Note: the PDK is modified. The flow below ran on IHP SG13G2 with a modified .lib file, in which the cells' delays, pin capacitances and power were randomly rescaled. The results are therefore not those of the original IHP SG13G2. The other PDK files (.lef, .gds, wire RC) are unchanged.

==> config.mk <==
export PLATFORM = ihp-sg13g2
export DESIGN_NAME = hello_stream_gen
export DESIGN_NICKNAME = d
export VERILOG_FILES = /design/src/rtl/hello_pkg.sv /design/src/rtl/hello_msg_rom.sv /design/src/rtl/hello_stream_gen.sv
export SDC_FILE = /design/constraint.sdc
export NUM_CORES = 1
export LEC_CHECK = 0
export BUFFER_PORTS_ARGS = -buffer_cell sg13g2_buf_2
export CORE_AREA = 24 24 87 90
export DETAILED_ROUTE_END_ITERATION = 6
export DIE_AREA = 0 0 111 114
export LIB_FILES = /design/modified/sg13g2_stdcell_typ_1p20V_25C.lib
export PLACE_DENSITY = 0.63
export SLEW_MARGIN = 30
export SYNTH_ARGS = -nofsm -noshare
export SYNTH_HDL_FRONTEND = slang
export SYNTH_HIERARCHICAL = 1
export SYNTH_SLANG_ARGS = --single-unit
==> constraint.sdc <==
create_clock -name bertaClock -period 1.7 [get_ports bertaClock]
set_input_delay 0.085 -clock bertaClock [delete_from_list [all_inputs] [get_ports bertaClock]]
set_output_delay 0.085 -clock bertaClock [all_outputs]
set_load 0.02 [all_outputs]
==> src/rtl/hello_pkg.sv <==
// hello_pkg: shared types, character codes and the default message for the hello streamer.
package hello_pkg;

    typedef enum logic [1:0] {
        ONCE_FWD = 2'b00,
        LOOP_FWD = 2'b01,
        ONCE_REV = 2'b10,
        LOOP_REV = 2'b11
    } mode_t;

    typedef enum logic [1:0] {
        IDLE,
        RUN,
        DONE
    } state_t;

    localparam int CODE_W      = 5;
    localparam int DEF_MSG_LEN = 10;

    localparam logic [CODE_W-1:0] CH_D = 5'd4;
    localparam logic [CODE_W-1:0] CH_E = 5'd5;
    localparam logic [CODE_W-1:0] CH_H = 5'd8;
    localparam logic [CODE_W-1:0] CH_L = 5'd12;
    localparam logic [CODE_W-1:0] CH_O = 5'd15;
    localparam logic [CODE_W-1:0] CH_R = 5'd18;
    localparam logic [CODE_W-1:0] CH_W = 5'd23;

    localparam logic [CODE_W-1:0] DEF_MSG [DEF_MSG_LEN] = '{
        CH_H, CH_E, CH_L, CH_L, CH_O, CH_W, CH_O, CH_R, CH_L, CH_D
    };

    // Positions past the stored message read as blank (code 0).
    function automatic logic [CODE_W-1:0] msg_code(input logic [31:0] i);
        return (i < 32'(DEF_MSG_LEN)) ? DEF_MSG[i[3:0]] : '0;
    endfunction

endpackage

==> src/rtl/hello_msg_rom.sv <==
// hello_msg_rom: combinational message lookup, index to zero-extended character code.
import hello_pkg::*;

module hello_msg_rom #(
    parameter int MSG_LEN = 10,
    parameter int DATA_W  = 6,
    parameter int IDX_W   = $clog2(MSG_LEN)
) (
    input  logic [IDX_W-1:0]  i_idx,
    output logic [DATA_W-1:0] o_char
);

    assign o_char = DATA_W'(msg_code(32'(i_idx)));

endmodule

==> src/rtl/hello_stream_gen.sv <==
// hello_stream_gen: plays the ROM message over valid/ready in once/loop, forward/reverse modes.
// All outputs are registered; global_reset clears them asynchronously.
import hello_pkg::*;

module hello_stream_gen #(
    parameter int DATA_W  = 6,
    parameter int MSG_LEN = 10,
    parameter int IDX_W   = $clog2(MSG_LEN)
) (
    input  logic              bertaClock,
    input  logic              global_reset,
    input  logic              start,
    input  logic [1:0]        mode,
    input  logic              abort,
    input  logic              out_ready,
    output logic [DATA_W-1:0] z,
    output logic              z_valid,
    output logic              busy,
    output logic              done,
    output logic [IDX_W-1:0]  idx
);

    localparam logic [IDX_W-1:0] LAST = IDX_W'(MSG_LEN - 1);

    state_t            r_state, w_state_nxt;
    mode_t             r_mode;
    logic [IDX_W-1:0]  r_idx, w_idx_nxt, w_idx_step;
    logic [DATA_W-1:0] r_z, w_z_nxt, w_rom_char;
    logic              r_valid, w_valid_nxt;
    logic              r_busy, w_busy_nxt;
    logic              r_done, w_done_nxt;
    logic              w_go, w_fwd, w_loop, w_last, w_xfer;

    assign w_go   = start & ~abort;
    assign w_fwd  = ~r_mode[1];
    assign w_loop = r_mode[0];
    assign w_xfer = r_valid & out_ready;
    assign w_last = w_fwd ? (r_idx == LAST) : (r_idx == '0);

    // Wrap by explicit compare so non-power-of-two lengths stay in range.
    assign w_idx_step = w_fwd ? (w_last ? '0 : r_idx + 1'b1)
                              : (w_last ? LAST : r_idx - 1'b1);

    hello_msg_rom #(
        .MSG_LEN (MSG_LEN),
        .DATA_W  (DATA_W)
    ) u_rom (
        .i_idx  (w_idx_nxt),
        .o_char (w_rom_char)
    );

    always_ff @(posedge bertaClock or posedge global_reset) begin
        if (global_reset) begin
            r_state <= IDLE;
            r_mode  <= ONCE_FWD;
            r_idx   <= '0;
            r_z     <= '0;
            r_valid <= 1'b0;
            r_busy  <= 1'b0;
            r_done  <= 1'b0;
        end else begin
            r_state <= w_state_nxt;
            r_mode  <= (r_state == IDLE && w_go) ? mode_t'(mode) : r_mode;
            r_idx   <= w_idx_nxt;
            r_z     <= w_z_nxt;
            r_valid <= w_valid_nxt;
            r_busy  <= w_busy_nxt;
            r_done  <= w_done_nxt;
        end
    end

    always_comb begin
        w_state_nxt = IDLE;
        case (r_state)
            IDLE:    w_state_nxt = w_go ? RUN : IDLE;
            RUN:     w_state_nxt = abort ? IDLE
                                 : (w_xfer && w_last && !w_loop) ? DONE : RUN;
            default: w_state_nxt = IDLE;
        endcase
    end

    // Next output values; the ROM is addressed with the next index so z is registered.
    always_comb begin
        w_valid_nxt = (w_state_nxt == RUN);
        w_busy_nxt  = (w_state_nxt != IDLE);
        w_done_nxt  = (w_state_nxt == DONE);
        w_idx_nxt   = '0;
        if (w_valid_nxt)
            w_idx_nxt = (r_state == IDLE) ? (mode[1] ? LAST : '0)
                                          : (w_xfer ? w_idx_step : r_idx);
        w_z_nxt     = w_valid_nxt ? w_rom_char : '0;
    end

    assign z       = r_z;
    assign z_valid = r_valid;
    assign busy    = r_busy;
    assign done    = r_done;
    assign idx     = r_idx;

endmodule

==> ihp-sg13g2_excerpts/config.mk <==
# From ihp-sg13g2/config.mk (excerpt)
# A value set with ?= is a default, which the design's own settings replace.
export DONT_USE_CELLS += \
sg13g2_lgcp_1 \
sg13g2_sighold \
sg13g2_slgcp_1 \
sg13g2_dfrbp_2
export IO_PLACER_V ?= Metal2
export IO_PLACER_H ?= Metal3
export MIN_ROUTING_LAYER    ?= Metal2
export MAX_ROUTING_LAYER    ?= Metal5
==> ihp-sg13g2_excerpts/tech.lef <==
# From ihp-sg13g2/lef/sg13g2_tech.lef (excerpt)
LAYER Metal1
  TYPE ROUTING ;
  DIRECTION HORIZONTAL ;
  PITCH 0.42 ;
  WIDTH 0.16 ;
END Metal1
LAYER Metal2
  TYPE ROUTING ;
  DIRECTION VERTICAL ;
  PITCH 0.48 ;
  WIDTH 0.20 ;
END Metal2
LAYER Metal3
  TYPE ROUTING ;
  DIRECTION HORIZONTAL ;
  PITCH 0.42 ;
  WIDTH 0.20 ;
END Metal3
LAYER Metal4
  TYPE ROUTING ;
  DIRECTION VERTICAL ;
  PITCH 0.48 ;
  WIDTH 0.20 ;
END Metal4
LAYER Metal5
  TYPE ROUTING ;
  DIRECTION HORIZONTAL ;
  PITCH 0.42 ;
  WIDTH 0.20 ;
END Metal5
# From ihp-sg13g2/lef/sg13g2_stdcell.lef (excerpt)
SITE CoreSite
  CLASS CORE ;
  SIZE 0.48 BY 3.78 ;
END CoreSite
==> ihp-sg13g2_excerpts/setRC.tcl <==
# From ihp-sg13g2/setRC.tcl (excerpt)
# Resistance in kohm and capacitance in pF, per um of wire. Final timing uses extracted values instead.
set_layer_rc -layer Metal2 -resistance 2.53519E-03 -capacitance 1.69121E-04
set_layer_rc -layer Metal3 -resistance 1.54329E-03 -capacitance 1.82832E-04
set_layer_rc -layer Metal4 -resistance 6.31424E-04 -capacitance 1.66454E-04
set_layer_rc -layer Metal5 -resistance 6.84051E-04 -capacitance 8.57431E-05
set_wire_rc -signal -resistance 2.07259E-03 -capacitance 1.73072E-04
set_wire_rc -clock -resistance 2.48603E-03 -capacitance 1.44812E-04
==> ihp-sg13g2_excerpts/modified/cells.lib <==
/* Modified .lib (not the original IHP SG13G2 values) */
/* Excerpt of the modified library that the flow read. Cells: for some kinds of gate, the type with
   the most instances after synthesis of the first run. It also covers part of the worst setup path
   after synthesis of the first run. Delay tables are given for some arcs of that path, cut to the
   rows and columns near its slews and loads. Of an arc's conditions, only those that set its delay
   on the path are kept. The other tables are samples, cut to their first index points. Everything
   else is left out. */
/* /design/modified/sg13g2_stdcell_typ_1p20V_25C.lib (modified) */
library (sg13g2_stdcell_typ_1p20V_25C) {
  delay_model : table_lookup;
  capacitive_load_unit (1,pf);
  leakage_power_unit : "1pW";
  time_unit : "1ns";
  voltage_unit : "1V";
  nom_voltage : 1.2;
  power_lut_template (POWER_7x7ds1) {
    variable_1 : input_transition_time;
    variable_2 : total_output_net_capacitance;
  }
  lu_table_template (TIMING_DELAY_7x7ds1) {
    variable_1 : input_net_transition;
    variable_2 : total_output_net_capacitance;
  }
  power_lut_template (passive_POWER_7x1ds1) {
    variable_1 : input_transition_time;
  }
  cell (sg13g2_a21o_1) {
    area : 12.7008;
    cell_leakage_power : 144.049;
    pin (X) {
      direction : "output";
      function : "((A1*A2)+B1)";
    }
    pin (A1) {
      direction : "input";
      capacitance : 0.00323392;
    }
    pin (A2) {
      direction : "input";
      capacitance : 0.00334073;
    }
    pin (B1) {
      direction : "input";
      capacitance : 0.00313164;
    }
  }
  cell (sg13g2_a21o_2) {
    area : 14.5152;
    pin (X) {
      direction : "output";
      function : "((A1*A2)+B1)";
      timing () {
        related_pin : "A2";
        timing_sense : positive_unate;
        timing_type : combinational;
        when : "!B1";
        cell_rise (TIMING_DELAY_7x7ds1) {
          index_1 ("0.0966, 0.174, 0.3294");
          index_2 ("0.001, 0.0468, 0.078");
          values ( \
            "0.073252, 0.119237, 0.145278", \
            "0.088336, 0.135147, 0.161295", \
            "0.111188, 0.159915, 0.185905" \
          );
        }
      }
    }
    pin (A1) {
      direction : "input";
      capacitance : 0.00344949;
    }
    pin (A2) {
      direction : "input";
      capacitance : 0.00344193;
    }
    pin (B1) {
      direction : "input";
      capacitance : 0.00327075;
    }
  }
  cell (sg13g2_and2_1) {
    area : 9.072;
    cell_leakage_power : 100.455;
    pin (X) {
      direction : "output";
      function : "(A*B)";
      timing () {
        related_pin : "A";
        timing_sense : positive_unate;
        timing_type : combinational;
        cell_rise (TIMING_DELAY_7x7ds1) {
          index_1 ("0.0186, 0.0966, 0.174");
          index_2 ("0.001, 0.0234");
          values ( \
            "0.0430934, 0.0878033", \
            "0.0640167, 0.109359", \
            "0.0777472, 0.123627" \
          );
        }
      }
      internal_power () {
        related_pin : "B";
        rise_power (POWER_7x7ds1) {
          index_1 ("0.0186, 0.0966, 0.174");
          index_2 ("0.001, 0.0234, 0.039");
          values ( \
            "0.00429099, 0.004512, 0.00451329", \
            "0.00415561, 0.00435345, 0.00440635", \
            "0.00413095, 0.00429587, 0.00431496" \
          );
        }
      }
    }
    pin (A) {
      direction : "input";
      capacitance : 0.00274596;
    }
    pin (B) {
      direction : "input";
      capacitance : 0.00273901;
    }
  }
  cell (sg13g2_buf_1) {
    area : 7.2576;
    cell_leakage_power : 115.833;
    pin (X) {
      direction : "output";
      function : "A";
      timing () {
        related_pin : "A";
        timing_sense : positive_unate;
        timing_type : combinational;
        cell_rise (TIMING_DELAY_7x7ds1) {
          index_1 ("0.0186, 0.0966");
          index_2 ("0.001, 0.0234");
          values ( \
            "0.0367787, 0.0853331", \
            "0.061401, 0.110429" \
          );
        }
      }
    }
    pin (A) {
      direction : "input";
      capacitance : 0.00255763;
    }
  }
  cell (sg13g2_dfrbpq_1) {
    area : 48.9888;
    cell_leakage_power : 704.512;
    pin (Q) {
      direction : "output";
      function : "IQ";
      timing () {
        related_pin : "CLK";
        timing_sense : non_unate;
        timing_type : rising_edge;
        cell_fall (TIMING_DELAY_7x7ds1) {
          index_1 ("0.0186, 0.0966, 0.174");
          index_2 ("0.039, 0.0648");
          values ( \
            "0.202297, 0.249713", \
            "0.23373, 0.281122", \
            "0.25466, 0.302036" \
          );
        }
      }
    }
    pin (CLK) {
      direction : "input";
      capacitance : 0.00373907;
      internal_power () {
        rise_power (passive_POWER_7x1ds1) {
          index_1 ("0.0186, 0.0966, 0.174");
          values ( \
            "0.0058548, 0.00565007, 0.00566406" \
          );
        }
      }
    }
    pin (D) {
      direction : "input";
      capacitance : 0.00191649;
    }
    pin (RESET_B) {
      direction : "input";
      capacitance : 0.00686699;
    }
    ff (IQ,IQN) {
      clear : "RESET_B'";
      clocked_on : "CLK";
      next_state : "D";
    }
  }
  cell (sg13g2_inv_1) {
    area : 5.4432;
    cell_leakage_power : 50.4026;
    pin (Y) {
      direction : "output";
      function : "!(A)";
      timing () {
        related_pin : "A";
        timing_sense : negative_unate;
        timing_type : combinational;
        cell_rise (TIMING_DELAY_7x7ds1) {
          index_1 ("0.0186, 0.0966, 0.174");
          index_2 ("0.001, 0.0234, 0.039");
          values ( \
            "0.013984, 0.0577299, 0.0871332", \
            "0.0270867, 0.0866177, 0.117193", \
            "0.0336323, 0.1095, 0.143641" \
          );
        }
      }
    }
    pin (A) {
      direction : "input";
      capacitance : 0.00263805;
    }
  }
  cell (sg13g2_mux2_1) {
    area : 18.144;
    cell_leakage_power : 263.583;
    pin (X) {
      direction : "output";
      function : "(!S*A0)+(S*A1)";
      timing () {
        related_pin : "A0";
        timing_sense : positive_unate;
        timing_type : combinational;
        cell_fall (TIMING_DELAY_7x7ds1) {
          index_1 ("0.0186, 0.0966");
          index_2 ("0.001, 0.0234");
          values ( \
            "0.0631705, 0.11155", \
            "0.083709, 0.132798" \
          );
        }
      }
    }
    pin (A0) {
      direction : "input";
      capacitance : 0.00325324;
    }
    pin (A1) {
      direction : "input";
      capacitance : 0.00337499;
    }
    pin (S) {
      direction : "input";
      capacitance : 0.00590886;
    }
  }
  cell (sg13g2_nand2_1) {
    area : 7.2576;
    cell_leakage_power : 82.0581;
    pin (Y) {
      direction : "output";
      function : "!(A*B)";
    }
    pin (A) {
      direction : "input";
      capacitance : 0.0026262;
    }
    pin (B) {
      direction : "input";
      capacitance : 0.00271009;
    }
  }
  cell (sg13g2_nand2b_2) {
    area : 14.5152;
    pin (Y) {
      direction : "output";
      function : "!(!A_N*B)";
      timing () {
        related_pin : "A_N";
        timing_sense : positive_unate;
        timing_type : combinational;
        cell_fall (TIMING_DELAY_7x7ds1) {
          index_1 ("0.0966, 0.174, 0.3294");
          index_2 ("0.001, 0.0468");
          values ( \
            "0.0832232, 0.154109", \
            "0.101007, 0.172765", \
            "0.127303, 0.200748" \
          );
        }
      }
    }
    pin (A_N) {
      direction : "input";
      capacitance : 0.00200171;
    }
    pin (B) {
      direction : "input";
      capacitance : 0.00511025;
    }
  }
  cell (sg13g2_nor2_1) {
    area : 7.2576;
    cell_leakage_power : 58.0465;
    pin (Y) {
      direction : "output";
      function : "!(A+B)";
    }
    pin (A) {
      direction : "input";
      capacitance : 0.00389207;
    }
    pin (B) {
      direction : "input";
      capacitance : 0.0037364;
    }
  }
  cell (sg13g2_nor4_2) {
    area : 21.7728;
    pin (Y) {
      direction : "output";
      function : "!(A+B+C+D)";
      timing () {
        related_pin : "D";
        timing_sense : negative_unate;
        timing_type : combinational;
        cell_rise (TIMING_DELAY_7x7ds1) {
          index_1 ("0.0186, 0.0966, 0.174");
          index_2 ("0.001, 0.0468");
          values ( \
            "0.0404728, 0.220944", \
            "0.0562492, 0.237595", \
            "0.0678665, 0.255343" \
          );
        }
      }
    }
    pin (A) {
      direction : "input";
      capacitance : 0.00737137;
    }
    pin (B) {
      direction : "input";
      capacitance : 0.00731796;
    }
    pin (C) {
      direction : "input";
      capacitance : 0.00726024;
    }
    pin (D) {
      direction : "input";
      capacitance : 0.00708348;
    }
  }
  cell (sg13g2_o21ai_1) {
    area : 9.072;
    cell_leakage_power : 84.8488;
    pin (Y) {
      direction : "output";
      function : "!((A1+A2)*B1)";
      timing () {
        related_pin : "A1";
        timing_sense : negative_unate;
        timing_type : combinational;
        cell_fall (TIMING_DELAY_7x7ds1) {
          index_1 ("0.0186, 0.0966");
          index_2 ("0.001, 0.0234");
          values ( \
            "0.0310496, 0.0947273", \
            "0.0490522, 0.118292" \
          );
        }
      }
      internal_power () {
        related_pin : "B1";
        rise_power (POWER_7x7ds1) {
          index_1 ("0.0186, 0.0966, 0.174");
          index_2 ("0.001, 0.0234, 0.039");
          values ( \
            "0.000845809, 0.0011023, 0.00109849", \
            "0.000769212, 0.00098442, 0.00100388", \
            "0.000843266, 0.000912174, 0.000980274" \
          );
        }
      }
    }
    pin (A1) {
      direction : "input";
      capacitance : 0.003911;
    }
    pin (A2) {
      direction : "input";
      capacitance : 0.0038751;
    }
    pin (B1) {
      direction : "input";
      capacitance : 0.00372317;
    }
  }
  cell (sg13g2_or2_1) {
    area : 9.072;
    cell_leakage_power : 157.406;
    pin (X) {
      direction : "output";
      function : "(A+B)";
      timing () {
        related_pin : "A";
        timing_sense : positive_unate;
        timing_type : combinational;
        cell_rise (TIMING_DELAY_7x7ds1) {
          index_1 ("0.0186, 0.0966");
          index_2 ("0.001, 0.0234, 0.039");
          values ( \
            "0.0445297, 0.0966494, 0.130961", \
            "0.073889, 0.126422, 0.160776" \
          );
        }
      }
    }
    pin (A) {
      direction : "input";
      capacitance : 0.00237;
    }
    pin (B) {
      direction : "input";
      capacitance : 0.00220524;
    }
  }
  cell (sg13g2_tielo) {
    area : 7.2576;
    cell_leakage_power : 47.4354;
    pin (L_LO) {
      direction : "output";
      function : "0";
    }
  }
  cell (sg13g2_xnor2_1) {
    area : 14.5152;
    cell_leakage_power : 149.971;
    pin (Y) {
      direction : "output";
      function : "!(A^B)";
      timing () {
        related_pin : "A";
        timing_sense : non_unate;
        timing_type : combinational;
        cell_rise (TIMING_DELAY_7x7ds1) {
          index_1 ("0.0186, 0.0966, 0.174");
          index_2 ("0.001, 0.0234");
          values ( \
            "0.0582038, 0.199464", \
            "0.0876734, 0.233884", \
            "0.105981, 0.263613" \
          );
        }
      }
    }
    pin (A) {
      direction : "input";
      capacitance : 0.00517205;
    }
    pin (B) {
      direction : "input";
      capacitance : 0.00468125;
    }
  }
}
(results with the modified .lib)
Use of the excerpt's cells after synthesis of the first run --
Instances and area:
- dfrbpq_1 | count 15, area of all instances 734.8 sq um
- and2_1 | count 8, area of all instances 72.6 sq um
- nand2_1 | count 7, area of all instances 50.8 sq um
- nor2_1 | count 7, area of all instances 50.8 sq um
- o21ai_1 | count 6, area of all instances 54.4 sq um
- mux2_1 | count 3, area of all instances 54.4 sq um
- a21o_1 | count 3, area of all instances 38.1 sq um
- inv_1 | count 3, area of all instances 16.3 sq um
- or2_1 | count 2, area of all instances 18.1 sq um
- nor4_2 | count 1, area of all instances 21.8 sq um
- a21o_2 | count 1, area of all instances 14.5 sq um
- nand2b_2 | count 1, area of all instances 14.5 sq um
- xnor2_1 | count 1, area of all instances 14.5 sq um
- buf_1 | count 1, area of all instances 7.3 sq um
- tielo | count 1, area of all instances 7.3 sq um
- other types (12) | count 17, area of all instances 199.5 sq um
- all cells | count 77, area of all instances 1369.8 sq um

Slew, load and delay along the worst setup path after synthesis of the first run --
No wires, ideal clock.
Start of the path: path kind register -> register, clock arrival at the launching flip-flop 0.0000 ns
Arc by arc:
- dfrbpq_1 | timing arc CLK to Q, edge in and out rise to fall, input slew 0.0000 ns, load capacitance 0.0402 pF, cell delay 0.1970 ns
- nand2b_2 | timing arc A_N to Y, edge in and out fall to fall, input slew 0.1068 ns, load capacitance 0.0161 pF, cell delay 0.1090 ns
- mux2_1 | timing arc A0 to X, edge in and out fall to fall, input slew 0.0439 ns, load capacitance 0.0068 pF, cell delay 0.0825 ns
- nor4_2 | timing arc D to Y, edge in and out fall to rise, input slew 0.0302 ns, load capacitance 0.0136 pF, cell delay 0.0924 ns
- a21o_2 | timing arc A2 to X, edge in and out rise to rise, input slew 0.1183 ns, load capacitance 0.0158 pF, cell delay 0.0924 ns
- o21ai_1 | timing arc A1 to Y, edge in and out rise to fall, input slew 0.0299 ns, load capacitance 0.0205 pF, cell delay 0.0897 ns
- a21o_1 | timing arc A2 to X, edge in and out fall to fall, input slew 0.0911 ns, load capacitance 0.0074 pF, cell delay 0.0875 ns
- a221oi_1 | timing arc B1 to Y, edge in and out fall to rise, input slew 0.0243 ns, load capacitance 0.0028 pF, cell delay 0.0667 ns
- and2_1 | timing arc A to X, edge in and out rise to rise, input slew 0.0622 ns, load capacitance 0.0019 pF, cell delay 0.0566 ns
End of the path: arrival 0.8738 ns, required time 1.6053 ns, setup slack 0.7315 ns

(results with the modified .lib)
==> impl_metrics.xml, run 1 <==
<?xml version="1.0" encoding="UTF-8"?>
<metrics>
  <group name="critical_path">
    <metric name="endpoint_type_of_the_worst_setup_path" unit="">register</metric>
    <metric name="worst-endpoint-arrival" unit="ns">1.10</metric>
    <metric name="worst-endpoint-required" unit="ns">1.74</metric>
    <metric name="cp-start-kind" unit="">register</metric>
    <metric name="critical_path_peak_fanout" unit="">7</metric>
    <metric name="criticalPathCategory" unit="">register to register</metric>
  </group>
  <group name="die">
    <metric name="fp.dieArea" unit="um2">12700</metric>
    <metric name="die_x" unit="um">111</metric>
    <metric name="placementRows" unit="">16</metric>
    <metric name="tap-cell-count" unit="">0</metric>
    <metric name="design.core.area" unit="um2">3800</metric>
    <metric name="floorplan.initialDensity" unit="%">36.0</metric>
    <metric name="fp.dieH" unit="um">114</metric>
    <metric name="num_io_pins" unit="">20</metric>
  </group>
  <group name="pwr">
    <metric name="worst_ir_drop_vdd" unit="uV">854</metric>
    <metric name="power_per_cell_area" unit="nW/um2">297</metric>
    <metric name="static-leakage-power" unit="nW">123</metric>
  </group>
  <group name="clock_tree">
    <metric name="tritoncts" unit="">done</metric>
    <metric name="cts-resized-gates" unit="">0</metric>
    <metric name="cts_hold_buffers_added" unit="">0</metric>
    <metric name="cts.root.buffer_cell" unit="">sg13g2_buf_2</metric>
    <metric name="htree_num_levels" unit="">2</metric>
    <metric name="cts_max_path_buffers" unit="">2</metric>
    <metric name="cts_made_buffers" unit="">5</metric>
    <metric name="clock_latency_of_the_later_clocked_register_in_the_worst_skew_pair" unit="ns">0.13</metric>
    <metric name="postCtsSetupRepairBufs" unit="">0</metric>
    <metric name="cts.sink_count" unit="">15</metric>
    <metric name="cts_clk_pin_slew_worst_paths" unit="ns">0.04</metric>
  </group>
  <group name="yosys">
    <metric name="postSynthCellCount" unit="">77</metric>
    <metric name="synth.net_count" unit="">84</metric>
    <metric name="seq_area_frac_synth" unit="%">53.6</metric>
    <metric name="synth-seq-cells" unit="">15</metric>
    <metric name="count_of_unique_library_cells_instantiated_by_yosys" unit="">27</metric>
    <metric name="synthesis.area" unit="um2">1370</metric>
    <metric name="synth_area_per_cell" unit="um2">17.8</metric>
    <metric name="yosys_warnings" unit="">4</metric>
  </group>
  <group name="timing">
    <metric name="pins_over_their_fanout_limit" unit="">0</metric>
    <metric name="post-route-min-period" unit="ns">1.06</metric>
    <metric name="worstMarginPinSlew" unit="ns">0.222</metric>
    <metric name="final-hold-violation-count" unit="">0</metric>
    <metric name="layout_worst_path_cycle_share" unit="%">62.3</metric>
    <metric name="slew_margin_rel" unit="%">91.1</metric>
    <metric name="setup_viol" unit="">0</metric>
    <metric name="setup-tns-final" unit="ns">0</metric>
    <metric name="fmaxAchievable" unit="MHz">944</metric>
    <metric name="grt_setup_unrepaired" unit="">no</metric>
    <metric name="skew" unit="ns">0.00209</metric>
    <metric name="maxSlewViolCount" unit="">0</metric>
  </group>
  <group name="grt">
    <metric name="grt_first_pass_wirelength" unit="mm">3.72</metric>
    <metric name="first_global_vias" unit="">555</metric>
    <metric name="grt_start_max_net_pins" unit="">9</metric>
    <metric name="grt_antenna_before_repair" unit="">0</metric>
    <metric name="global_route.usage.total" unit="%">2.80</metric>
    <metric name="grt_remaining_overflow" unit="">0</metric>
  </group>
  <group name="layout">
    <metric name="multi_input_comb_area" unit="um2">604</metric>
    <metric name="antenna-diode-count" unit="">0</metric>
    <metric name="nNetsFinal" unit="">112</metric>
    <metric name="design_area" unit="um2">1620</metric>
    <metric name="most-common-layout-cells" unit="">sg13g2_buf_2, sg13g2_dfrbpq_1, sg13g2_and2_1, sg13g2_nor2_1, sg13g2_nand2_1</metric>
    <metric name="layout.filler_cells" unit="">242</metric>
    <metric name="instances_no_fill" unit="">104</metric>
    <metric name="register_area" unit="um2">735</metric>
    <metric name="final_layout_size_suffix_gt1_share" unit="%">28.8</metric>
    <metric name="area.growth.synth_to_final" unit="%">18.0</metric>
    <metric name="layout_commonest_cell" unit="">sg13g2_buf_2</metric>
  </group>
  <group name="min_path">
    <metric name="hp-class" unit="">input pin to register</metric>
  </group>
  <group name="drt">
    <metric name="route.detailed.wl_per_inst" unit="um">23.2</metric>
    <metric name="route.vias.total" unit="">619</metric>
    <metric name="route.final.wire_length" unit="mm">2.41</metric>
    <metric name="routed_via_density" unit="">5.95</metric>
    <metric name="ant_nets" unit="">0</metric>
    <metric name="first_iter_violations" unit="">79</metric>
    <metric name="drc" unit="">0</metric>
    <metric name="firstDrtPassIters" unit="">4</metric>
  </group>
  <group name="status">
    <metric name="outcome" unit="">finished, final reports clean</metric>
  </group>
  <group name="placement">
    <metric name="placedInstanceArea" unit="um2">1560</metric>
    <metric name="portBuffers" unit="">19</metric>
    <metric name="detailed_place_hpwl" unit="mm">1.94</metric>
    <metric name="placed_cells_incl_taps" unit="">98</metric>
    <metric name="finalWeightedCongestion" unit="">0.511</metric>
  </group>
  <group name="flow_run">
    <metric name="cap_viol_max_count" unit="">0</metric>
  </group>
</metrics>
final timing paths:
check                              from        end  slack (ns)  cells past startpoint
setup / recovery                 idx[0]       z[2]        0.64                      8
hold / removal                out_ready       done        0.08                      2
setup reg to reg                 idx[0]       z[2]        0.64                      8
hold reg to reg               r_mode[1]  r_mode[1]        0.26                      2
max in group asynchronous  global_reset     idx[0]        1.21                      3
min in group asynchronous  global_reset       z[1]        0.24                      2
per-layer routing:
metal / part of all wire, % / wire [um] / track usage [%]
Metal2: 55 / 1330 / 7.83
Metal3: 42 / 1000 / 3.92
Metal4: 3.4 / 82 / 0
Metal5: 0 / 0 / 0
cells in the mapped netlist:
master           number  area, um2
sg13g2_tielo          1       7.26
sg13g2_nor3_1         2       18.1
sg13g2_and4_1         1       14.5
sg13g2_xnor2_1        1       14.5
sg13g2_and2_1         8       72.6
sg13g2_nand3b_1       2       25.4
sg13g2_nand2_1        7       50.8
sg13g2_nand2b_1       2       18.1
sg13g2_a21o_2         1       14.5
sg13g2_mux2_1         3       54.4
sg13g2_dfrbpq_1      15        735
sg13g2_nor2b_1        1       9.07
sg13g2_inv_1          3       16.3
sg13g2_or2_1          2       18.1
sg13g2_a22oi_1        1       10.8
sg13g2_a21o_1         3       38.1
sg13g2_xor2_1         1       14.5
sg13g2_nor4_1         1       10.9
sg13g2_a21oi_1        2       18.1
sg13g2_or4_2          1       16.3
sg13g2_nand2b_2       1       14.5
sg13g2_nor2_1         7       50.8
sg13g2_a21oi_2        1       14.5
sg13g2_buf_1          1       7.26
sg13g2_o21ai_1        6       54.4
sg13g2_nor4_2         1       21.8
sg13g2_a221oi_1       2       29.0
worst max-delay path: stages, from the launching register on:
cell	delay, ns
sg13g2_dfrbpq_1	0.20
sg13g2_nand2b_2	0.11
sg13g2_mux2_1	0.09
sg13g2_nor4_2	0.10
sg13g2_a21o_2	0.10
sg13g2_o21ai_1	0.12
sg13g2_a21o_1	0.10
sg13g2_a221oi_1	0.08
sg13g2_and2_1	0.06
report_power, final:
part	total, mW	internal [mW]	switching [mW]
sequential	0.278	0.266	0.0119
clock	0.133	0.0422	0.0904
combinational	0.0698	0.0230	0.0467
area by class of cell:
class / instances / area share, %
clock buffer: 6 / 3.70
multi-input combinational: 57 / 37.4
tie: 1 / 0.449
inverter: 3 / 1.01
sequential: 15 / 45.5
timing repair buffer: 22 / 12.0
state kept, by name, indices dropped and copies added (netlist names):
register  count
z             6
r_mode        2
idx           4
busy          1
done          1
z_valid       1
per-stage QoR:
stage | hold WS (ns) | total power, mW | setup WS (ns) | utilization [%]
after floorplan | 0.156 | 0.329 | 0.731 | -
after global placement | 0.218 | 0.350 | 0.667 | 40.9
after detailed placement | 0.220 | 0.351 | 0.649 | 40.9
after CTS | 0.0759 | 0.486 | 0.636 | 42.5
after global routing | 0.0632 | 0.511 | 0.569 | 42.5
final | 0.0800 | 0.480 | 0.641 | 42.5
cells by family after synthesis:
| logic type | Yosys count | share of synthesized area (%) |
|---|---|---|
| DFF | 15 | 53.6 |
| buffers and inverters | 4 | 1.72 |
| xor gates and xnor gates | 2 | 2.12 |
| other | 1 | 0.530 |
| and+or+nand+nor | 36 | 24.9 |
| muxes | 3 | 3.97 |
| AOI/OAI and AO/OA | 16 | 13.1 |
Power figures use the tool's default switching activity.
==> run 2: changes to the inputs <==
clock period = 1.1 ns   (was 1.7 ns; I/O delays follow)
(results with the modified .lib)
==> impl_metrics.xml, run 2 (synthesis results as in run 1) <==
<?xml version="1.0" encoding="UTF-8"?>
<metrics>
  <group name="layout">
    <metric name="area.growth.synth_to_final" unit="%">19.6</metric>
    <metric name="layout_commonest_cell" unit="">sg13g2_buf_2</metric>
    <metric name="final_layout_size_suffix_gt1_share" unit="%">28.0</metric>
    <metric name="most-common-layout-cells" unit="">sg13g2_buf_2, sg13g2_dfrbpq_1, sg13g2_and2_1, sg13g2_nor2_1, sg13g2_nand2_1</metric>
    <metric name="largest_register_ffs" unit="">6</metric>
    <metric name="design_area" unit="um2">1640</metric>
    <metric name="nNetsFinal" unit="">115</metric>
    <metric name="antenna-diode-count" unit="">0</metric>
  </group>
  <group name="timing">
    <metric name="post-route-min-period" unit="ns">1.02</metric>
    <metric name="slew_margin_rel" unit="%">91.3</metric>
    <metric name="maxSlewViolCount" unit="">0</metric>
    <metric name="worstMarginPinSlew" unit="ns">0.218</metric>
    <metric name="layout_worst_path_cycle_share" unit="%">92.6</metric>
    <metric name="pins_over_their_fanout_limit" unit="">0</metric>
    <metric name="setup_viol" unit="">0</metric>
    <metric name="fmaxAchievable" unit="MHz">982</metric>
    <metric name="skew" unit="ns">0.00433</metric>
    <metric name="final-hold-violation-count" unit="">0</metric>
  </group>
  <group name="clock_tree">
    <metric name="cts_hold_buffers_added" unit="">0</metric>
    <metric name="cts_made_buffers" unit="">5</metric>
    <metric name="cts.sink_count" unit="">15</metric>
    <metric name="cts_clk_pin_slew_worst_paths" unit="ns">0.04</metric>
    <metric name="cts_max_path_buffers" unit="">2</metric>
    <metric name="htree_num_levels" unit="">2</metric>
    <metric name="clock_latency_of_the_later_clocked_register_in_the_worst_skew_pair" unit="ns">0.13</metric>
    <metric name="cts.root.buffer_cell" unit="">sg13g2_buf_2</metric>
    <metric name="tritoncts" unit="">done</metric>
  </group>
  <group name="pwr">
    <metric name="share_comb_of_total_power" unit="%">15.0</metric>
    <metric name="static-leakage-power" unit="nW">120</metric>
    <metric name="worst_ir_drop_vdd" unit="uV">2450</metric>
    <metric name="cell_internal_pwr" unit="uW">513</metric>
    <metric name="power.switching_fraction" unit="%">31.1</metric>
    <metric name="share_clk_of_total_power" unit="%">27.6</metric>
    <metric name="power_per_cell_area" unit="nW/um2">454</metric>
    <metric name="power" unit="uW">744</metric>
    <metric name="net_switching_power" unit="uW">231</metric>
    <metric name="seq_power_share" unit="%">57.4</metric>
  </group>
  <group name="drt">
    <metric name="drc" unit="">0</metric>
    <metric name="route.detailed.wl_per_inst" unit="um">22.4</metric>
    <metric name="route.final.wire_length" unit="mm">2.40</metric>
    <metric name="firstDrtPassIters" unit="">4</metric>
    <metric name="first_iter_violations" unit="">40</metric>
    <metric name="routed_via_density" unit="">5.55</metric>
    <metric name="route.vias.total" unit="">594</metric>
    <metric name="ant_nets" unit="">0</metric>
  </group>
  <group name="die">
    <metric name="die_x" unit="um">111</metric>
    <metric name="floorplan.initialDensity" unit="%">36.0</metric>
    <metric name="placementRows" unit="">16</metric>
    <metric name="tap-cell-count" unit="">0</metric>
    <metric name="design.core.area" unit="um2">3800</metric>
    <metric name="num_io_pins" unit="">20</metric>
    <metric name="fp.dieH" unit="um">114</metric>
    <metric name="fp.dieArea" unit="um2">12700</metric>
  </group>
  <group name="grt">
    <metric name="first_global_vias" unit="">558</metric>
    <metric name="grt_first_pass_wirelength" unit="mm">3.58</metric>
    <metric name="global_route.usage.total" unit="%">2.69</metric>
    <metric name="grt_remaining_overflow" unit="">0</metric>
    <metric name="grt_start_max_net_pins" unit="">9</metric>
    <metric name="grt_antenna_before_repair" unit="">0</metric>
  </group>
  <group name="critical_path">
    <metric name="endpoint_type_of_the_worst_setup_path" unit="">register</metric>
    <metric name="critical_path_peak_fanout" unit="">7</metric>
    <metric name="criticalPathCategory" unit="">register to register</metric>
    <metric name="register_to_register_setup_slack" unit="ns">0.08</metric>
    <metric name="r2r_path_start" unit="">idx[0]</metric>
    <metric name="end_of_the_worst_register_to_register_path" unit="">z[2]</metric>
    <metric name="worst-endpoint-arrival" unit="ns">1.06</metric>
    <metric name="worst-endpoint-required" unit="ns">1.14</metric>
    <metric name="reg2reg_depth" unit="">8</metric>
    <metric name="cp-start-kind" unit="">register</metric>
  </group>
  <group name="placement">
    <metric name="placedInstanceArea" unit="um2">1560</metric>
    <metric name="portBuffers" unit="">19</metric>
    <metric name="detailed_place_hpwl" unit="mm">1.88</metric>
    <metric name="finalWeightedCongestion" unit="">0.512</metric>
  </group>
  <group name="flow_run">
    <metric name="cap_viol_max_count" unit="">0</metric>
  </group>
  <group name="min_path">
    <metric name="min-delay-start" unit="">out_ready</metric>
    <metric name="min_path_cells" unit="">2</metric>
    <metric name="whs_endpoint" unit="">done</metric>
    <metric name="hp-class" unit="">input pin to register</metric>
  </group>
  <group name="status">
    <metric name="outcome" unit="">finished, final reports clean</metric>
  </group>
</metrics>
==> run 2: cell count changes in the layout (fill, tap and decap cells not counted) <==
cell,change
sg13g2_buf_1,+3
==> run 2: area by class of cell <==
cell class              count  area [um2]
multi-input cells          57         604
tie cells                   1        7.26
fillers                   251        2160
repair buffers             25         216
inverters                   3        16.3
clock buffers               6        59.9
flip-flops and latches     15         735
==> run 2: worst max-delay path by stage <==
stage | from | end | slack, ns
2_1_floorplan | idx[0] | z[2] | 0.13
3_3_place_gp | idx[0] | z[2] | 0.13
3_5_place_dp | idx[0] | z[2] | 0.09
4_1_cts | idx[0] | z[2] | 0.08
5_1_grt | idx[0] | z[2] | -0.001
6_report | idx[0] | z[2] | 0.08
==> run 2: metrics by stage <==
stage          TNS [ns]  instances  worst slack (ns)  utilization (%)  hold WS [ns]
6_report              0        107            0.0816             43.1        0.0483
3_3_place_gp          0         99             0.128             41.1         0.191
4_1_cts               0        105            0.0847             42.7        0.0457
3_5_place_dp          0         99            0.0921             41.1         0.188
5_1_grt        -0.00149        107          -0.00149             43.1        0.0378
2_1_floorplan         0         77             0.131                -         0.126
==> run 2: per-layer routing <==
layer	track usage, %	part of all wire [%]	wire length [um]	vias up
Metal3	4.01	42	995	4
Metal4	0	0.13	3	0
Metal5	0	0	0	-
Metal1	-	-	-	336
Metal2	7.17	58	1400	254
==> run 2: timing repair <==
item,CTS,global route
setup endpoints to repair,0,1
gates resized for setup,0,0
setup buffers,0,2
==> run 2: power by group through the flow <==
stage	sequential, mW	clock [mW]	combinational [mW]
3_3_place_gp	0.432	0	0.110
3_5_place_dp	0.432	0	0.111
6_report	0.428	0.205	0.112
5_1_grt	0.431	0.240	0.126
2_1_floorplan	0.441	0	0.0675
4_1_cts	0.428	0.209	0.112
==> run 2: critical path, cell delays in order, from the launching register on <==
cell and delay (ns):
sg13g2_dfrbpq_1 0.19, sg13g2_nand2b_2 0.11, sg13g2_mux2_1 0.09, sg13g2_nor4_2 0.10, sg13g2_a21o_2 0.10, sg13g2_o21ai_1 0.12, sg13g2_a21o_1 0.09, sg13g2_a221oi_1 0.07
sg13g2_and2_1 0.06
==> run 3: changes to the inputs <==
ABC_AREA = 1   (was unset)
PLACE_DENSITY = 0.66   (was 0.63)
(results with the modified .lib)
==> impl_metrics.xml, run 3 <==
<?xml version="1.0" encoding="UTF-8"?>
<metrics>
  <group name="timing">
    <metric name="post-route-min-period" unit="ns">0.899</metric>
    <metric name="setup_viol" unit="">0</metric>
    <metric name="worstMarginPinSlew" unit="ns">0.170</metric>
    <metric name="fmaxAchievable" unit="MHz">1110</metric>
    <metric name="maxSlewViolCount" unit="">0</metric>
    <metric name="final-hold-violation-count" unit="">0</metric>
    <metric name="slew_margin_rel" unit="%">93.2</metric>
    <metric name="layout_worst_path_cycle_share" unit="%">81.8</metric>
    <metric name="hold_ws" unit="ns">0.0508</metric>
    <metric name="setup-tns-final" unit="ns">0</metric>
    <metric name="pins_over_their_fanout_limit" unit="">0</metric>
    <metric name="skew" unit="ns">0.00305</metric>
    <metric name="grt_setup_unrepaired" unit="">no</metric>
  </group>
  <group name="critical_path">
    <metric name="crit_path_start" unit="">r_mode[1]</metric>
    <metric name="endpoint_type_of_the_worst_setup_path" unit="">register</metric>
    <metric name="worst-endpoint-arrival" unit="ns">0.94</metric>
    <metric name="worst-endpoint-required" unit="ns">1.14</metric>
    <metric name="r2r_path_start" unit="">r_mode[1]</metric>
    <metric name="criticalPathCategory" unit="">register to register</metric>
    <metric name="cp-start-kind" unit="">register</metric>
    <metric name="critical_path_peak_fanout" unit="">7</metric>
  </group>
  <group name="yosys">
    <metric name="postSynthCellCount" unit="">108</metric>
    <metric name="post_synth_most_frequent_cells" unit="">sg13g2_nand2_1, sg13g2_inv_1, sg13g2_dfrbpq_1</metric>
    <metric name="synth_largest_type_area_fraction" unit="%">49.1</metric>
    <metric name="seq_area_frac_synth" unit="%">49.1</metric>
    <metric name="yosys_most_used_dff" unit="">sg13g2_dfrbpq_1</metric>
    <metric name="synth.net_count" unit="">115</metric>
    <metric name="synth_area_per_cell" unit="um2">13.9</metric>
    <metric name="synthesis.area" unit="um2">1500</metric>
    <metric name="count_of_unique_library_cells_instantiated_by_yosys" unit="">20</metric>
    <metric name="synth_top_area_cell" unit="">sg13g2_dfrbpq_1</metric>
    <metric name="count_leader_synth" unit="">sg13g2_nand2_1</metric>
    <metric name="synth-seq-cells" unit="">15</metric>
    <metric name="top_cells_by_area_in_the_synthesized_netlist" unit="">sg13g2_dfrbpq_1, sg13g2_nand2_1, sg13g2_a21oi_1, sg13g2_inv_1, sg13g2_nor2_1</metric>
    <metric name="yosys_warnings" unit="">4</metric>
  </group>
  <group name="layout">
    <metric name="antenna-diode-count" unit="">0</metric>
    <metric name="final_layout_size_suffix_gt1_share" unit="%">28.1</metric>
    <metric name="nNetsFinal" unit="">143</metric>
    <metric name="most-common-layout-cells" unit="">sg13g2_nand2_1, sg13g2_buf_2, sg13g2_inv_1, sg13g2_dfrbpq_1, sg13g2_a21oi_1</metric>
    <metric name="layout.core_utilization" unit="%">45.8</metric>
    <metric name="design_area" unit="um2">1740</metric>
    <metric name="layout_commonest_cell" unit="">sg13g2_nand2_1</metric>
    <metric name="multi_input_comb_area" unit="um2">630</metric>
    <metric name="register_area" unit="um2">735</metric>
    <metric name="layout.filler_cells" unit="">244</metric>
    <metric name="largest_register_ffs" unit="">6</metric>
    <metric name="area.growth.synth_to_final" unit="%">16.5</metric>
  </group>
  <group name="drt">
    <metric name="drc" unit="">0</metric>
    <metric name="route.vias.total" unit="">745</metric>
    <metric name="dr_wl_metal4" unit="um">51</metric>
    <metric name="metal3_wirelength" unit="mm">1.22</metric>
    <metric name="metal2_length" unit="mm">1.48</metric>
    <metric name="route.final.wire_length" unit="mm">2.75</metric>
    <metric name="firstDrtPassIters" unit="">4</metric>
    <metric name="ant_nets" unit="">0</metric>
    <metric name="routed_via_density" unit="">5.52</metric>
    <metric name="first_iter_violations" unit="">66</metric>
    <metric name="route.detailed.wl_per_inst" unit="um">20.4</metric>
  </group>
  <group name="min_path">
    <metric name="hp-class" unit="">input pin to register</metric>
    <metric name="min-delay-start" unit="">mode[1]</metric>
  </group>
  <group name="clock_tree">
    <metric name="cts.sink_count" unit="">15</metric>
    <metric name="postCtsSetupRepairBufs" unit="">0</metric>
    <metric name="htree_num_levels" unit="">2</metric>
    <metric name="cts_max_path_buffers" unit="">2</metric>
    <metric name="cts-resized-gates" unit="">0</metric>
    <metric name="tritoncts" unit="">done</metric>
    <metric name="cts_made_buffers" unit="">5</metric>
    <metric name="clock_latency_of_the_later_clocked_register_in_the_worst_skew_pair" unit="ns">0.14</metric>
    <metric name="cts.root.buffer_cell" unit="">sg13g2_buf_2</metric>
    <metric name="cts_hold_buffers_added" unit="">0</metric>
    <metric name="cts_clk_pin_slew_worst_paths" unit="ns">0.04</metric>
  </group>
  <group name="die">
    <metric name="tap-cell-count" unit="">0</metric>
    <metric name="placementRows" unit="">16</metric>
    <metric name="design.core.area" unit="um2">3800</metric>
    <metric name="fp.dieArea" unit="um2">12700</metric>
    <metric name="num_io_pins" unit="">20</metric>
    <metric name="floorplan.initialDensity" unit="%">39.4</metric>
    <metric name="die_x" unit="um">111</metric>
    <metric name="fp.dieH" unit="um">114</metric>
  </group>
  <group name="grt">
    <metric name="first_global_vias" unit="">700</metric>
    <metric name="grt_first_pass_wirelength" unit="mm">4.41</metric>
    <metric name="global_route.usage.total" unit="%">3.34</metric>
    <metric name="grt_start_max_net_pins" unit="">9</metric>
    <metric name="grt_remaining_overflow" unit="">0</metric>
    <metric name="grt_antenna_before_repair" unit="">0</metric>
  </group>
  <group name="status">
    <metric name="outcome" unit="">finished, final reports clean</metric>
  </group>
  <group name="pwr">
    <metric name="seq_power_share" unit="%">54.3</metric>
    <metric name="power.switching_fraction" unit="%">34.4</metric>
    <metric name="worst_ir_drop_vdd" unit="uV">2440</metric>
    <metric name="share_comb_of_total_power" unit="%">20.0</metric>
    <metric name="static-leakage-power" unit="nW">115</metric>
    <metric name="cell_internal_pwr" unit="uW">530</metric>
    <metric name="net_switching_power" unit="uW">278</metric>
    <metric name="power_per_cell_area" unit="nW/um2">464</metric>
    <metric name="power" unit="uW">808</metric>
    <metric name="share_clk_of_total_power" unit="%">25.7</metric>
  </group>
  <group name="placement">
    <metric name="portBuffers" unit="">19</metric>
    <metric name="placedInstanceArea" unit="um2">1680</metric>
    <metric name="detailed_place_hpwl" unit="mm">2.27</metric>
    <metric name="finalWeightedCongestion" unit="">0.515</metric>
  </group>
  <group name="flow_run">
    <metric name="cap_viol_max_count" unit="">0</metric>
  </group>
</metrics>
run 3: cell count changes after synthesis, sizes merged, moves of 3 or more:
cell / delta
nor2: +3
o21ai: -4
inv: +16
nand2: +24
a21o: -4
nand3: +4
and2: -8
a21oi: +10
run 3: final timing paths:
path | slack (ns) | to | depth (start not counted)
max in group asynchronous | 0.73 | busy | 3
worst min register to register | 0.25 | r_mode[1] | 2
worst max-delay path | 0.20 | z[3] | 11
worst min-delay path | 0.05 | r_mode[1] | 3
worst max register to register | 0.20 | z[3] | 11
min in group asynchronous | 0.21 | z[5] | 2
run 3: power groups by stage:
stage / Sequential [mW] / Clock, mW / Combinational [mW]
floorplan: 0.462 / 0 / 0.0923
global placement: 0.443 / 0 / 0.159
detailed placement: 0.443 / 0 / 0.162
CTS: 0.439 / 0.215 / 0.163
global route: 0.443 / 0.237 / 0.188
finish: 0.439 / 0.208 / 0.162
run 3: cell type report:
class	instances	area share (%)
inverter	19	6.24
clock buffer	6	3.43
timing repair buffer	23	11.7
tie	1	0.416
multi-input combinational	71	36.1
sequential	15	42.1
run 3: critical path: stages, from the launching register on:
cell and delay [ns]:
sg13g2_dfrbpq_1 0.17, sg13g2_buf_1 0.11, sg13g2_nand4_1 0.13, sg13g2_nand2_2 0.05, sg13g2_a21oi_1 0.05, sg13g2_nand2_1 0.03, sg13g2_nand2_1 0.10, sg13g2_inv_1 0.05
sg13g2_nor2_1 0.03, sg13g2_nor2_1 0.05, sg13g2_inv_1 0.02, sg13g2_a21oi_1 0.03
run 3: layer usage:
metal   up-vias  track usage (%)  share of wire, %
Metal5        -                0                 0
Metal3       15             5.09                44
Metal4        0                0               1.9
Metal1      397                -                 -
Metal2      333             8.79                54
run 3: per-stage QoR:
step                      setup slack (ns)  std cells
after floorplan                      0.289        108
after CTS                            0.191        135
final                                0.201        135
after detailed placement             0.205        129
after global routing                0.0772        135
after global placement               0.261        129
run 3: cell families after synthesis:
| kind of cell | after synthesis | share of synthesized area (%) |
|---|---|---|
| AO/OA/AOI/OAI | 15 | 9.09 |
| XOR/XNOR | 2 | 1.94 |
| buffers and inverters | 21 | 8.36 |
| flip-flops | 15 | 49.1 |
| multiplexers | 1 | 1.21 |
| other | 1 | 0.485 |
| AND/OR/NAND/NOR | 53 | 29.8 |
